File: config.mk
export PLATFORM = ihp-sg13g2
export DESIGN_NAME = bip_report_framer
export DESIGN_NICKNAME = d
export VERILOG_FILES = /design/src/rtl/bip_pkg.sv /design/src/rtl/bip_report_serializer.sv /design/src/rtl/bip_report_framer.sv
export SDC_FILE = /design/constraint.sdc
export NUM_CORES = 1
export LEC_CHECK = 0
export BUFFER_PORTS_ARGS = -buffer_cell sg13g2_buf_2
export CAP_MARGIN = 30
export CORE_ASPECT_RATIO = 0.8
export CORE_MARGIN = 24
export CORE_UTILIZATION = 45
export CTS_CLUSTER_SIZE = 6
export DETAILED_ROUTE_END_ITERATION = 6
export PLACE_DENSITY = 0.75
export SLEW_MARGIN = 10
export SYNTH_ARGS = -nofsm -noshare
export SYNTH_HDL_FRONTEND = slang
export SYNTH_SLANG_ARGS = --single-unit
File: constraint.sdc
create_clock -name i_clock -period 1.65 [get_ports i_clock]
set_input_delay 0.2475 -clock i_clock [delete_from_list [all_inputs] [get_ports i_clock]]
set_output_delay 0.2475 -clock i_clock [all_outputs]
set_load 0.005 [all_outputs]
File: src/rtl/bip_pkg.sv
// Shared constants and types for the BIP halt-report framer.
// Optional feature macro: BIP_REPORT_CHECKSUM_EN (appends an XOR checksum byte).
package bip_pkg;

    typedef enum logic [1:0] {
        ST_RUN  = 2'd0,
        ST_SEND = 2'd1,
        ST_DONE = 2'd2
    } state_t;

    localparam logic [4:0] HALT_OPCODE = 5'b00000;
    localparam logic [7:0] HEADER_BYTE = 8'hA5;
    localparam int         FIXED_BYTES = 5;  // header, PC hi/lo, ACC hi/lo

`ifdef BIP_REPORT_CHECKSUM_EN
    localparam int CHECKSUM_BYTES = 1;
`else
    localparam int CHECKSUM_BYTES = 0;
`endif

    function automatic int frame_len(input int nb_cycle);
        return FIXED_BYTES + nb_cycle / 8 + CHECKSUM_BYTES;
    endfunction

endpackage

File: src/rtl/bip_report_serializer.sv
// Walks the report frame one byte per handshake; byte index, byte mux and the
// optional checksum (BIP_REPORT_CHECKSUM_EN) live here.
module bip_report_serializer
    import bip_pkg::*;
#(
    parameter int NB_CYCLE = 32
) (
    input  logic                clk,
    input  logic                rst_n,
    input  logic                active,
    input  logic                ready,
    input  logic [15:0]         pc,
    input  logic [15:0]         acc,
    input  logic [NB_CYCLE-1:0] count,
    output logic [7:0]          tx_data,
    output logic                tx_valid,
    output logic                last_accept
);

    localparam int N_CNT_BYTES = NB_CYCLE / 8;
    localparam int FRAME_LEN   = frame_len(NB_CYCLE);
    localparam int IDX_W       = $clog2(FRAME_LEN);

    logic [IDX_W-1:0] idx;
    logic [7:0]       cur_byte;
    logic             accept;
    logic             is_last;

    assign accept      = active && ready;
    assign is_last     = (idx == IDX_W'(FRAME_LEN - 1));
    assign last_accept = accept && is_last;
    assign tx_valid    = active;
    assign tx_data     = active ? cur_byte : 8'h00;

    // NOTE: sequential state uses non-blocking assignments so every flop samples pre-edge values.
    always_ff @(posedge clk or negedge rst_n) begin
        if (!rst_n) begin
            idx <= '0;
        end else if (accept && !is_last) begin
            idx <= idx + IDX_W'(1);
        end
    end

`ifdef BIP_REPORT_CHECKSUM_EN
    logic [7:0] checksum;

    always_ff @(posedge clk or negedge rst_n) begin
        if (!rst_n) begin
            checksum <= 8'h00;
        end else if (accept) begin
            checksum <= checksum ^ cur_byte;
        end
    end
`endif

    // NOTE: cur_byte gets a default first so no path through this block infers a latch.
    always_comb begin
        cur_byte = 8'h00;
        case (int'(idx))
            0:       cur_byte = HEADER_BYTE;
            1:       cur_byte = pc[15:8];
            2:       cur_byte = pc[7:0];
            3:       cur_byte = acc[15:8];
            4:       cur_byte = acc[7:0];
            default: begin
                for (int k = 0; k < N_CNT_BYTES; k++) begin
                    if (int'(idx) == FIXED_BYTES + k) cur_byte = count[NB_CYCLE-1-8*k -: 8];
                end
`ifdef BIP_REPORT_CHECKSUM_EN
                if (is_last) cur_byte = checksum;
`endif
            end
        endcase
    end

endmodule

File: src/rtl/bip_report_framer.sv
// Counts processor steps until HALT, then freezes the processor and sends a
// PC/ACC/cycle-count report frame. Optional checksum byte: BIP_REPORT_CHECKSUM_EN.
module bip_report_framer
    import bip_pkg::*;
#(
    parameter int NB_DATA            = 16,
    parameter int NB_OPCODE          = 5,
    parameter int LOG2_N_INSMEM_ADDR = 11,
    parameter int NB_CYCLE           = 32
) (
    input  logic                          i_clock,
    input  logic                          i_reset,
    input  logic                          i_valid,
    input  logic [NB_DATA-1:0]            i_instruction,
    input  logic [LOG2_N_INSMEM_ADDR-1:0] i_pc,
    input  logic [NB_DATA-1:0]            i_acc,
    output logic                          o_bip_valid,
    output logic [7:0]                    o_tx_data,
    output logic                          o_tx_valid,
    input  logic                          i_tx_ready,
    output logic                          o_done
);

    state_t                state, state_next;
    logic [NB_CYCLE-1:0]   cycle_count, count_inc, snap_count;
    logic [15:0]           snap_pc, snap_acc;
    logic [NB_OPCODE-1:0]  opcode;
    logic                  halt, sending, last_accept;
    logic                  unused_operand;

    assign opcode         = i_instruction[NB_DATA-1 -: NB_OPCODE];
    assign unused_operand = ^i_instruction[NB_DATA-NB_OPCODE-1:0];
    assign count_inc      = (&cycle_count) ? cycle_count : cycle_count + NB_CYCLE'(1);
    assign halt           = (state == ST_RUN) && i_valid && (opcode == NB_OPCODE'(HALT_OPCODE));
    assign sending        = (state == ST_SEND);

    always_ff @(posedge i_clock or negedge i_reset) begin
        if (!i_reset) state <= ST_RUN;
        else          state <= state_next;
    end

    // The HALT cycle still counts, so the snapshot takes the incremented value.
    always_ff @(posedge i_clock or negedge i_reset) begin
        if (!i_reset) begin
            cycle_count <= '0;
            snap_count  <= '0;
            snap_pc     <= '0;
            snap_acc    <= '0;
        end else begin
            if ((state == ST_RUN) && i_valid) cycle_count <= count_inc;
            if (halt) begin
                snap_count <= count_inc;
                snap_pc    <= 16'(i_pc);
                snap_acc   <= 16'(i_acc);
            end
        end
    end

    always_comb begin
        state_next  = state;
        o_bip_valid = 1'b0;
        o_done      = 1'b0;
        case (state)
            ST_RUN: begin
                o_bip_valid = i_valid;
                if (halt) state_next = ST_SEND;
            end
            ST_SEND: begin
                if (last_accept) state_next = ST_DONE;
            end
            ST_DONE: begin
                o_done = 1'b1;
            end
            default: state_next = ST_RUN;
        endcase
    end

    bip_report_serializer #(
        .NB_CYCLE(NB_CYCLE)
    ) u_serializer (
        .clk        (i_clock),
        .rst_n      (i_reset),
        .active     (sending),
        .ready      (i_tx_ready),
        .pc         (snap_pc),
        .acc        (snap_acc),
        .count      (snap_count),
        .tx_data    (o_tx_data),
        .tx_valid   (o_tx_valid),
        .last_accept(last_accept)
    );

endmodule

# ---- Word-level counts from Yosys, hierarchy flattened
# Cells that the tools add are included.
dict set report op_classes {
  addsub 2
  n_eq_ne 13
  n_mux 12
  bitwise_logic 1
  reduce_logical 11
}
# cell n
set op_table {}
lappend op_table {{8-bit two-way mux} 5}
lappend op_table {{8-bit one-hot mux with 5 select lines} 1}
lappend op_table {{32-bit by 1-bit adder with 32-bit output (second input constant)} 1}
lappend op_table {{32-bit two-way mux} 1}
lappend op_table {{32-bit AND reduction} 1}
lappend op_table {{4-bit equality test (second input constant)} 5}
lappend op_table {{4-bit by 2-bit equality test with 1-bit output (second input constant)} 2}
lappend op_table {{2-bit one-hot mux with 3 select lines} 1}
lappend op_table {{1-bit logical AND} 5}
lappend op_table {{5-bit zero test} 1}
lappend op_table {{4-bit by 1-bit adder with 4-bit output (second input constant)} 1}
lappend op_table {{4-bit by 1-bit equality test with 1-bit output (second input constant)} 1}
lappend op_table {{4-bit by 3-bit equality test with 1-bit output (second input constant)} 1}
lappend op_table {{4-bit zero test} 1}
lappend op_table {{2-bit two-way mux} 2}
lappend op_table {{2-bit != test (second input constant)} 2}
lappend op_table {{3-bit AND reduction} 1}
lappend op_table {{2-bit by 1-bit equality test with 1-bit output (second input constant)} 1}
lappend op_table {{2-bit equality test (second input constant)} 1}
lappend op_table {{2-bit zero test} 1}
lappend op_table {{1-bit two-way mux} 2}
lappend op_table {{1-bit zero test} 1}
lappend op_table {{1-bit inverter} 1}
dict set report totals {
  reg_bits 97
  input_bits 47
}

# ---- Longest topological paths before layout
# Gate-level depths: netlist of run 1.
dict set report logic_depth {
  depth_word 7
  depth_mapped 10
  depth_no_buf 6
}

# ---- By module
# Synthesis of run 1 repeated with hierarchy kept, for this count alone.
dict set report hier_totals {
  cells_unflattened 581
  area_unflattened_um2 9927.6
}
# mod n_inst cells_each area_per_inst_um2 seq_area_each_um2
set modules_own_cells {}
lappend modules_own_cells {bip_report_framer 1 435 8257.0 4556.0}
lappend modules_own_cells {bip_report_serializer 1 146 1670.5 196.0}

# ---- Worst setup path before layout of run 1
# OpenSTA, ideal clock, no wires.
dict set report synth_path {
  kind {reg-to-reg}
  startpoint {register cycle_count[14]}
  endpoint {register cycle_count[30]}
  arrival_ns 1.196
  required_time_ns 1.532
  slack_ns 0.336
  path_stages_with_launch 9
  path_buffers 3
  synth_period_minus_slack_ns 1.314
  path_cell_list {dfrbpq_1 > buf_8 > nand4_1 > or2_1 > buf_4 > nor4_2 > buf_8 > nand4_1 > mux2_1}
}
dict set report synth_via {
  elab_chain_cells 2
  word_cells_on_any_way 3
  cone_classes {add/sub: 1; mux: 1; reduce/logical: 1}
}
# item line
set synth_rtl {}
lappend synth_rtl {{from (decl)} bip_report_framer.sv:25} ;# logic [NB_CYCLE-1:0] cycle_count, count_inc, snap_count;
lappend synth_rtl {{from (signal assigned)} bip_report_framer.sv:50} ;# if ((state == ST_RUN) && i_valid) cycle_count <= count_inc;
lappend synth_rtl {{32-bit by 1-bit adder with 32-bit output or 32-bit AND reduction (tied branches)} bip_report_framer.sv:33} ;# assign count_inc = (&cycle_count) ? cycle_count : cycle_count + NB_CYCLE'(1);
lappend synth_rtl {{32-bit two-way mux *} bip_report_framer.sv:33}
# Mark *: on every way between the ends. The rest lies on a longest branch, timed or not.
# A chain may end at the register's enable or synchronous reset.

# ---- Worst setup path in the final report of run 1
dict set report layout_path {
  startpoint {register cycle_count[15]}
  endpoint {register snap_count[22]}
}
dict set report layout_via {
  elab_chain_cells 2
  word_cells_on_any_way 3
  cone_classes {add/sub: 1; mux: 1; reduce/logical: 1}
}
# item line
set layout_rtl {}
lappend layout_rtl {{32-bit by 1-bit adder with 32-bit output or 32-bit AND reduction (tied branches)} bip_report_framer.sv:33}
lappend layout_rtl {{32-bit two-way mux *} bip_report_framer.sv:33}
lappend layout_rtl {{to (signal assigned)} bip_report_framer.sv:52} ;# snap_count <= count_inc;
lappend layout_rtl {{to (decl)} bip_report_framer.sv:25}
# Marks and branches as above.

==> implementation parameters, run 1 <==
Parameter                              Value

Critical path
  Kind of critical path    reg2reg
  CP max-delay cell    sg13g2_nand4_1
  Most frequent CP cell    sg13g2_nand4_1
  Critical path required time    1.84 ns
  Startpoint class of the critical path    flop
  Worst R2R Start    cycle_count[15]
  Worst path arrival time    1.74 ns
  Maximum net fanout on the critical path    8
  Delay contributed by the slowest stage of the critical path    0.26 ns
  Launch point of the critical path    cycle_count[15]
  Chain of cells forming the critical path    nand4_1 > nor2_1 > buf_1 > nand4_1 > a221oi_1 > a21o_1
  Worst setup EP type    flop

STA
  Slack of the critical path    0.09817 ns
  Final-layout worst hold slack    0.1239 ns
  Number of setup violations in the final report    0
  Post-Route Skew    0.008071 ns
  Highest Clock Rate    644.4 MHz
  Max-slew violation total from the final report    0
  Post-route clock period utilization    0.9405
  Pins over their fanout limit    1
  Total negative slack for setup checks    0 ns
  RSZ-0062 raised after global routing    no
  Total count of hold-check failures in the final report    0
  Worst-case headroom to the max-slew limit    0.8595
  Fin crit period    1.552 ns
  Slew at the pin with the worst max-slew slack    0.3523 ns

Layout
  Number of nets in the final layout    708
  Post-route design area    11120 sq um
  Post-Layout Cell Count    674
  Final core utilization    0.5285
  Syn-to-layout area delta    15.17%
  Number of diodes added for antenna fixing    0
  Share of final-layout standard cells stronger than drive strength 1    0.1365

Synthesis
  Distinct cell type count of the synthesized netlist    33
  Yosys top cell area share    0.4923
  Post-synthesis register bit count    97
  Number of nets in the synthesized netlist    602
  Most common cell in the synthesized netlist    sg13g2_dfrbpq_1
  Syn Area/Cell    17.40 sq um
  Cell types occupying the most area after synthesis    sg13g2_dfrbpq_1, sg13g2_mux2_1, sg13g2_a21oi_1, sg13g2_a22oi_1, sg13g2_nand4_1
  Xor and xnor area share after synthesis    0.02857
  Multiplexer fraction of the synthesized cell area    0.09661
  Compound-gate portion of the synthesized area    0.1183
  Post-synthesis cell type with the largest combined area    sg13g2_dfrbpq_1
  Count of synthesis-stage warnings from yosys    1
  Top cells by instance count after synthesis    sg13g2_dfrbpq_1, sg13g2_a21oi_1, sg13g2_mux2_1, sg13g2_inv_1, sg13g2_a22oi_1
  Register area share after synthesis    0.4923
  Leading register cell type out of synthesis    sg13g2_dfrbpq_1
  Number of standard cells after synthesis    555
  Post-Synthesis Cell Area    9654 sq um
  Main combinational cell family by area after synthesis    simple AND/OR/NAND/NOR gates
  Post-synthesis simple-gate area fraction    0.1898

Floorplan
  Die X    211.8 um
  IO Pins    58
  Number of tapcells    0
  Area of the core    21040 sq um
  Die ar.    37910 sq um
  Initial core utilization    0.4589
  Row count    34
  Vertical die dimension    179.0 um

Place
  Final GP Congestion    0.5260
  Number of placed instances, taps included    639
  Worst slack at placement    0.1526 ns
  Cell Area, Placed    10220 sq um
  Number of port buffers    46
  Total half-perimeter wirelength after legalization and detailed placement    15.09 mm

GRT
  Initial antenna violation count    0
  GRT Overall Usage    0.06994
  Vias in the first global route    4754
  Pin count of the biggest net entering global routing    17
  GRT Residual Overflow    0
  Global-route wire length before repair    30.66 mm

Pwr
  P_leak    684.2 nW
  Pint    6.090 mW
  Power share of the combinational group    0.201
  Worst supply voltage drop on vdd    6.689 mV
  PwrDens    713.7 nW/um^2
  Sw frac    0.2325
  Power, Total    7.936 mW
  Part of the total power dissipated in sequential elements    0.519
  Power spent charging and discharging nets    1.845 mW
  Clock share of power    0.280

Clock network
  Clock insertion delay at the later pin of the skew report    0.30 ns
  Hold Buf Count CTS    0
  Root Buffer Master    sg13g2_buf_8
  Number of buffers created by CTS    17
  Clock sinks    97
  Number of H-tree levels    4
  CTS tree    built
  Deepest clock path buffer count    2
  Clock slew seen by the registers of the worst setup and hold paths    0.03 ns

Route
  Routed Wire Length    19.23 mm
  Final routed wire length divided by cell count    28.54 um
  Post-route DRC    0
  Number of routed nets with antenna violations    0
  Detailed-route via count    4480
  Initial drt markers    188
  Detailed-router iteration count before antenna repair    4
  Via density    6.647

Outcome
  Outcome    complete, but fails checks
  Failing checks    fanout limit

Worst hold path
  Hold/Removal Path Class    in2reg
  Min-delay src    i_pc[7]

Job
  Max-cap check violation count    0
metal layers:
metal	share of wire	global-route usage	wire length (um)	vias up
Metal2	0.48	0.1584	9326	2130
Metal5	0.00088	0	17	-
Metal1	-	-	-	2257
Metal3	0.50	0.1245	9533	91
Metal4	0.018	0.0004753	355	2
state kept, by name, indices dropped and copies added, names as in the netlist:
signal            flops
snap_acc             16
snap_pc              11
state                 2
snap_count           32
u_serializer.idx      4
cycle_count          32
power groups by stage:
stage | Clock, mW | Combinational (mW) | Sequential [mW]
global route | 2.34 | 1.76 | 4.16
finish | 2.22 | 1.60 | 4.12
floorplan | 0 | 1.14 | 4.00
CTS | 2.24 | 1.51 | 4.11
global placement | 0 | 1.45 | 4.12
detailed placement | 0 | 1.49 | 4.13
worst max-delay path: cells and delay by family (launching register included):
family          cells  cell delay, ns
compound gates      2            0.35
flops               1            0.23
simple gates        3            0.64
buf+inv             1            0.22
cell type report:
type | count | area [sq um]
Clock buffer | 17 | 749.3
Clock inverter | 15 | 81.65
Fill cell | 1175 | 9918
Inverter | 38 | 206.8
Multi-Input combinational cell | 372 | 4202
Sequential cell | 97 | 4754
Timing Repair Buffer | 135 | 1125
layout by cell type (no fill, tap or decap), drive strengths merged, types with 20 or more instances in the layout:
cell	n
a21oi	54
a22oi	31
and2	21
buf	152
dfrbpq	97
inv	53
mux2	45
nand2	32
nand4	26
nor2	28
nor3	20
cell families (layout without fill, tap and decap cells):
kind of cell / after synthesis / in the layout
AOI/OAI and AO/OA: 111 / 111
xor gates and xnor gates: 19 / 19
muxes: 48 / 48
DFF: 97 / 97
buffers and inverters: 86 / 205
and+or+nand+nor: 194 / 194
timing repair:
action,4_1_cts,5_1_grt
gates cloned,0,0
endpoints found under the hold margin,0,0
pin swaps,0,3
setup endpoints to repair,3,8
resized for setup,2,10
setup buffers,0,3
worst paths after layout:
path | end | slack [ns] | cells after the start
setup / recovery | snap_count[22] | 0.1 | 6
hold / removal | snap_pc[7] | 0.12 | 3
setup reg to reg | snap_count[22] | 0.1 | 6
hold reg to reg | state[0] | 0.28 | 1
max in group asynchronous | snap_count[27] | 0.99 | 3
min in group asynchronous | cycle_count[6] | 0.29 | 2
Power figures use the tool's default switching activity.
==> inputs of run 2 (changes only) <==
- BUFFER_PORTS_ARGS: -buffer_cell sg13g2_buf_2 -> -buffer_cell sg13g2_buf_4
==> implementation parameters, run 2 (synthesis results as in run 1) <==
Parameter                              Value

Worst hold path
  Hold/Removal Path Class    in2reg
  Hold Path End    snap_pc[7]
  Min-delay src    i_pc[7]
  Min-Delay Path Depth    3

Floorplan
  Area of the core    21040 sq um
  Die ar.    37910 sq um
  Number of tapcells    0
  Initial core utilization    0.4589
  Row count    34
  IO Pins    58
  Die X    211.8 um
  Vertical die dimension    179.0 um

Critical path
  Worst R2R Start    cycle_count[29]
  Worst path arrival time    1.69 ns
  Worst R2R Setup Slack    0.12 ns
  Maximum net fanout on the critical path    8
  Kind of critical path    reg2reg
  Number of cell instances on the worst register-to-register path    6
  Worst setup EP type    flop
  Startpoint class of the critical path    flop
  Critical path required time    1.81 ns
  Endpoint of the worst-slack reg-to-reg timing path    snap_count[5]

Route
  Post-route DRC    0
  Via density    6.680
  Detailed-router iteration count before antenna repair    4
  Routed Wire Length    19.65 mm
  DR WL Metal3    9.452 mm
  Number of routed nets with antenna violations    0
  Routed Metal4 length    569 um
  Detailed-route via count    4462
  Routed length on Metal2    9.552 mm
  Initial drt markers    214
  Final routed wire length divided by cell count    29.42 um

Outcome
  Outcome    complete, but fails checks
  Failing checks    fanout limit

STA
  Final-layout worst hold slack    0.1278 ns
  Total negative slack for setup checks    0 ns
  Max-slew violation total from the final report    0
  Pins over their fanout limit    1
  Highest Clock Rate    654.1 MHz
  Total count of hold-check failures in the final report    0
  Number of setup violations in the final report    0
  Worst-case headroom to the max-slew limit    0.8326
  Slack of the critical path    0.1212 ns
  Slew at the pin with the worst max-slew slack    0.4198 ns
  Post-route clock period utilization    0.9265
  Fin crit period    1.529 ns
  Post-Route Skew    0.009382 ns

Layout
  Share of final-layout standard cells stronger than drive strength 1    0.1557
  Number of nets in the final layout    702
  Syn-to-layout area delta    17.95%
  Most common library cell in the layout ignoring fill and taps    sg13g2_dfrbpq_1
  Post-route design area    11390 sq um
  Top library cells by usage in the layout, fill and taps aside    sg13g2_dfrbpq_1, sg13g2_buf_1, sg13g2_a21oi_1
  Number of diodes added for antenna fixing    0
  Registers with the most flip-flops    cycle_count x32, snap_count x32, snap_acc x16

Place
  Cell Area, Placed    10440 sq um
  Total half-perimeter wirelength after legalization and detailed placement    15.34 mm
  Worst slack at placement    0.1051 ns
  Final GP Congestion    0.5102
  Number of port buffers    46

Clock network
  Number of buffers created by CTS    17
  CTS tree    built
  Root Buffer Master    sg13g2_buf_8
  Clock insertion delay at the later pin of the skew report    0.30 ns
  Clock slew seen by the registers of the worst setup and hold paths    0.03 ns
  Clock sinks    97
  Deepest clock path buffer count    2
  Number of H-tree levels    4

Pwr
  Worst supply voltage drop on vdd    5.944 mV
  P_leak    676.7 nW
  Power, Total    8.034 mW
  PwrDens    705.5 nW/um^2

GRT
  Vias in the first global route    4576
  GRT Residual Overflow    0
  Initial antenna violation count    0
  Pin count of the biggest net entering global routing    17
  GRT Overall Usage    0.07036
  Global-route wire length before repair    30.69 mm

Job
  Max-cap check violation count    0
## run 2: layout make-up
type / instances / area [sq um]
clock inverters: 15 / 81.65
fillers: 1150 / 9649
multi-input cells: 372 / 4218
repair buffers: 129 / 1372
inverters: 38 / 208.7
clock buffers: 17 / 749.3
flip-flops and latches: 97 / 4757
## run 2: how the worst max path moves through the flow
stage                            endpoint  cells after the start                 from
final                       snap_count[5]                      6      cycle_count[29]
after global routing         o_tx_data[6]                      8  u_serializer.idx[1]
after CTS                    o_tx_data[3]                      6  u_serializer.idx[0]
after detailed placement  cycle_count[15]                      7      cycle_count[16]
after global placement    cycle_count[15]                      7      cycle_count[16]
after floorplan           cycle_count[30]                      8      cycle_count[14]
## run 2: per-layer routing
layer | part of all wire | global-route usage
Metal2 | 0.49 | 0.1621
Metal5 | 0.0040 | 0
Metal4 | 0.029 | 0
Metal3 | 0.48 | 0.1236
## run 2: worst max-delay path: stages (launching register included)
cell	delay, ns
sg13g2_dfrbpq_1	0.25
sg13g2_nand3_1	0.19
sg13g2_or4_1	0.32
sg13g2_nor4_2	0.23
sg13g2_nor2_1	0.19
sg13g2_buf_8	0.13
sg13g2_a22oi_1	0.09
## run 2: per-stage QoR
| step | utilization | instances |
|---|---|---|
| 2_1_floorplan | - | 555 |
| 3_3_place_gp | 0.4964 | 631 |
| 3_5_place_dp | 0.4964 | 631 |
| 4_1_cts | 0.5365 | 663 |
| 5_1_grt | 0.5413 | 668 |
| 6_report | 0.5413 | 668 |
## run 2: what timing repair did
item	4_1_cts	5_1_grt
hold buffers	0	0
setup buffers	0	5
resized for setup	5	19
endpoints found under the hold margin	0	0
pin swaps	0	2
endpoints found under the setup margin	4	19
## run 2: power by group
| group | switching [mW] | internal [mW] |
|---|---|---|
| Clock | 0.742 | 1.48 |
| Combinational | 0.848 | 0.829 |
| Sequential | 0.274 | 3.86 |
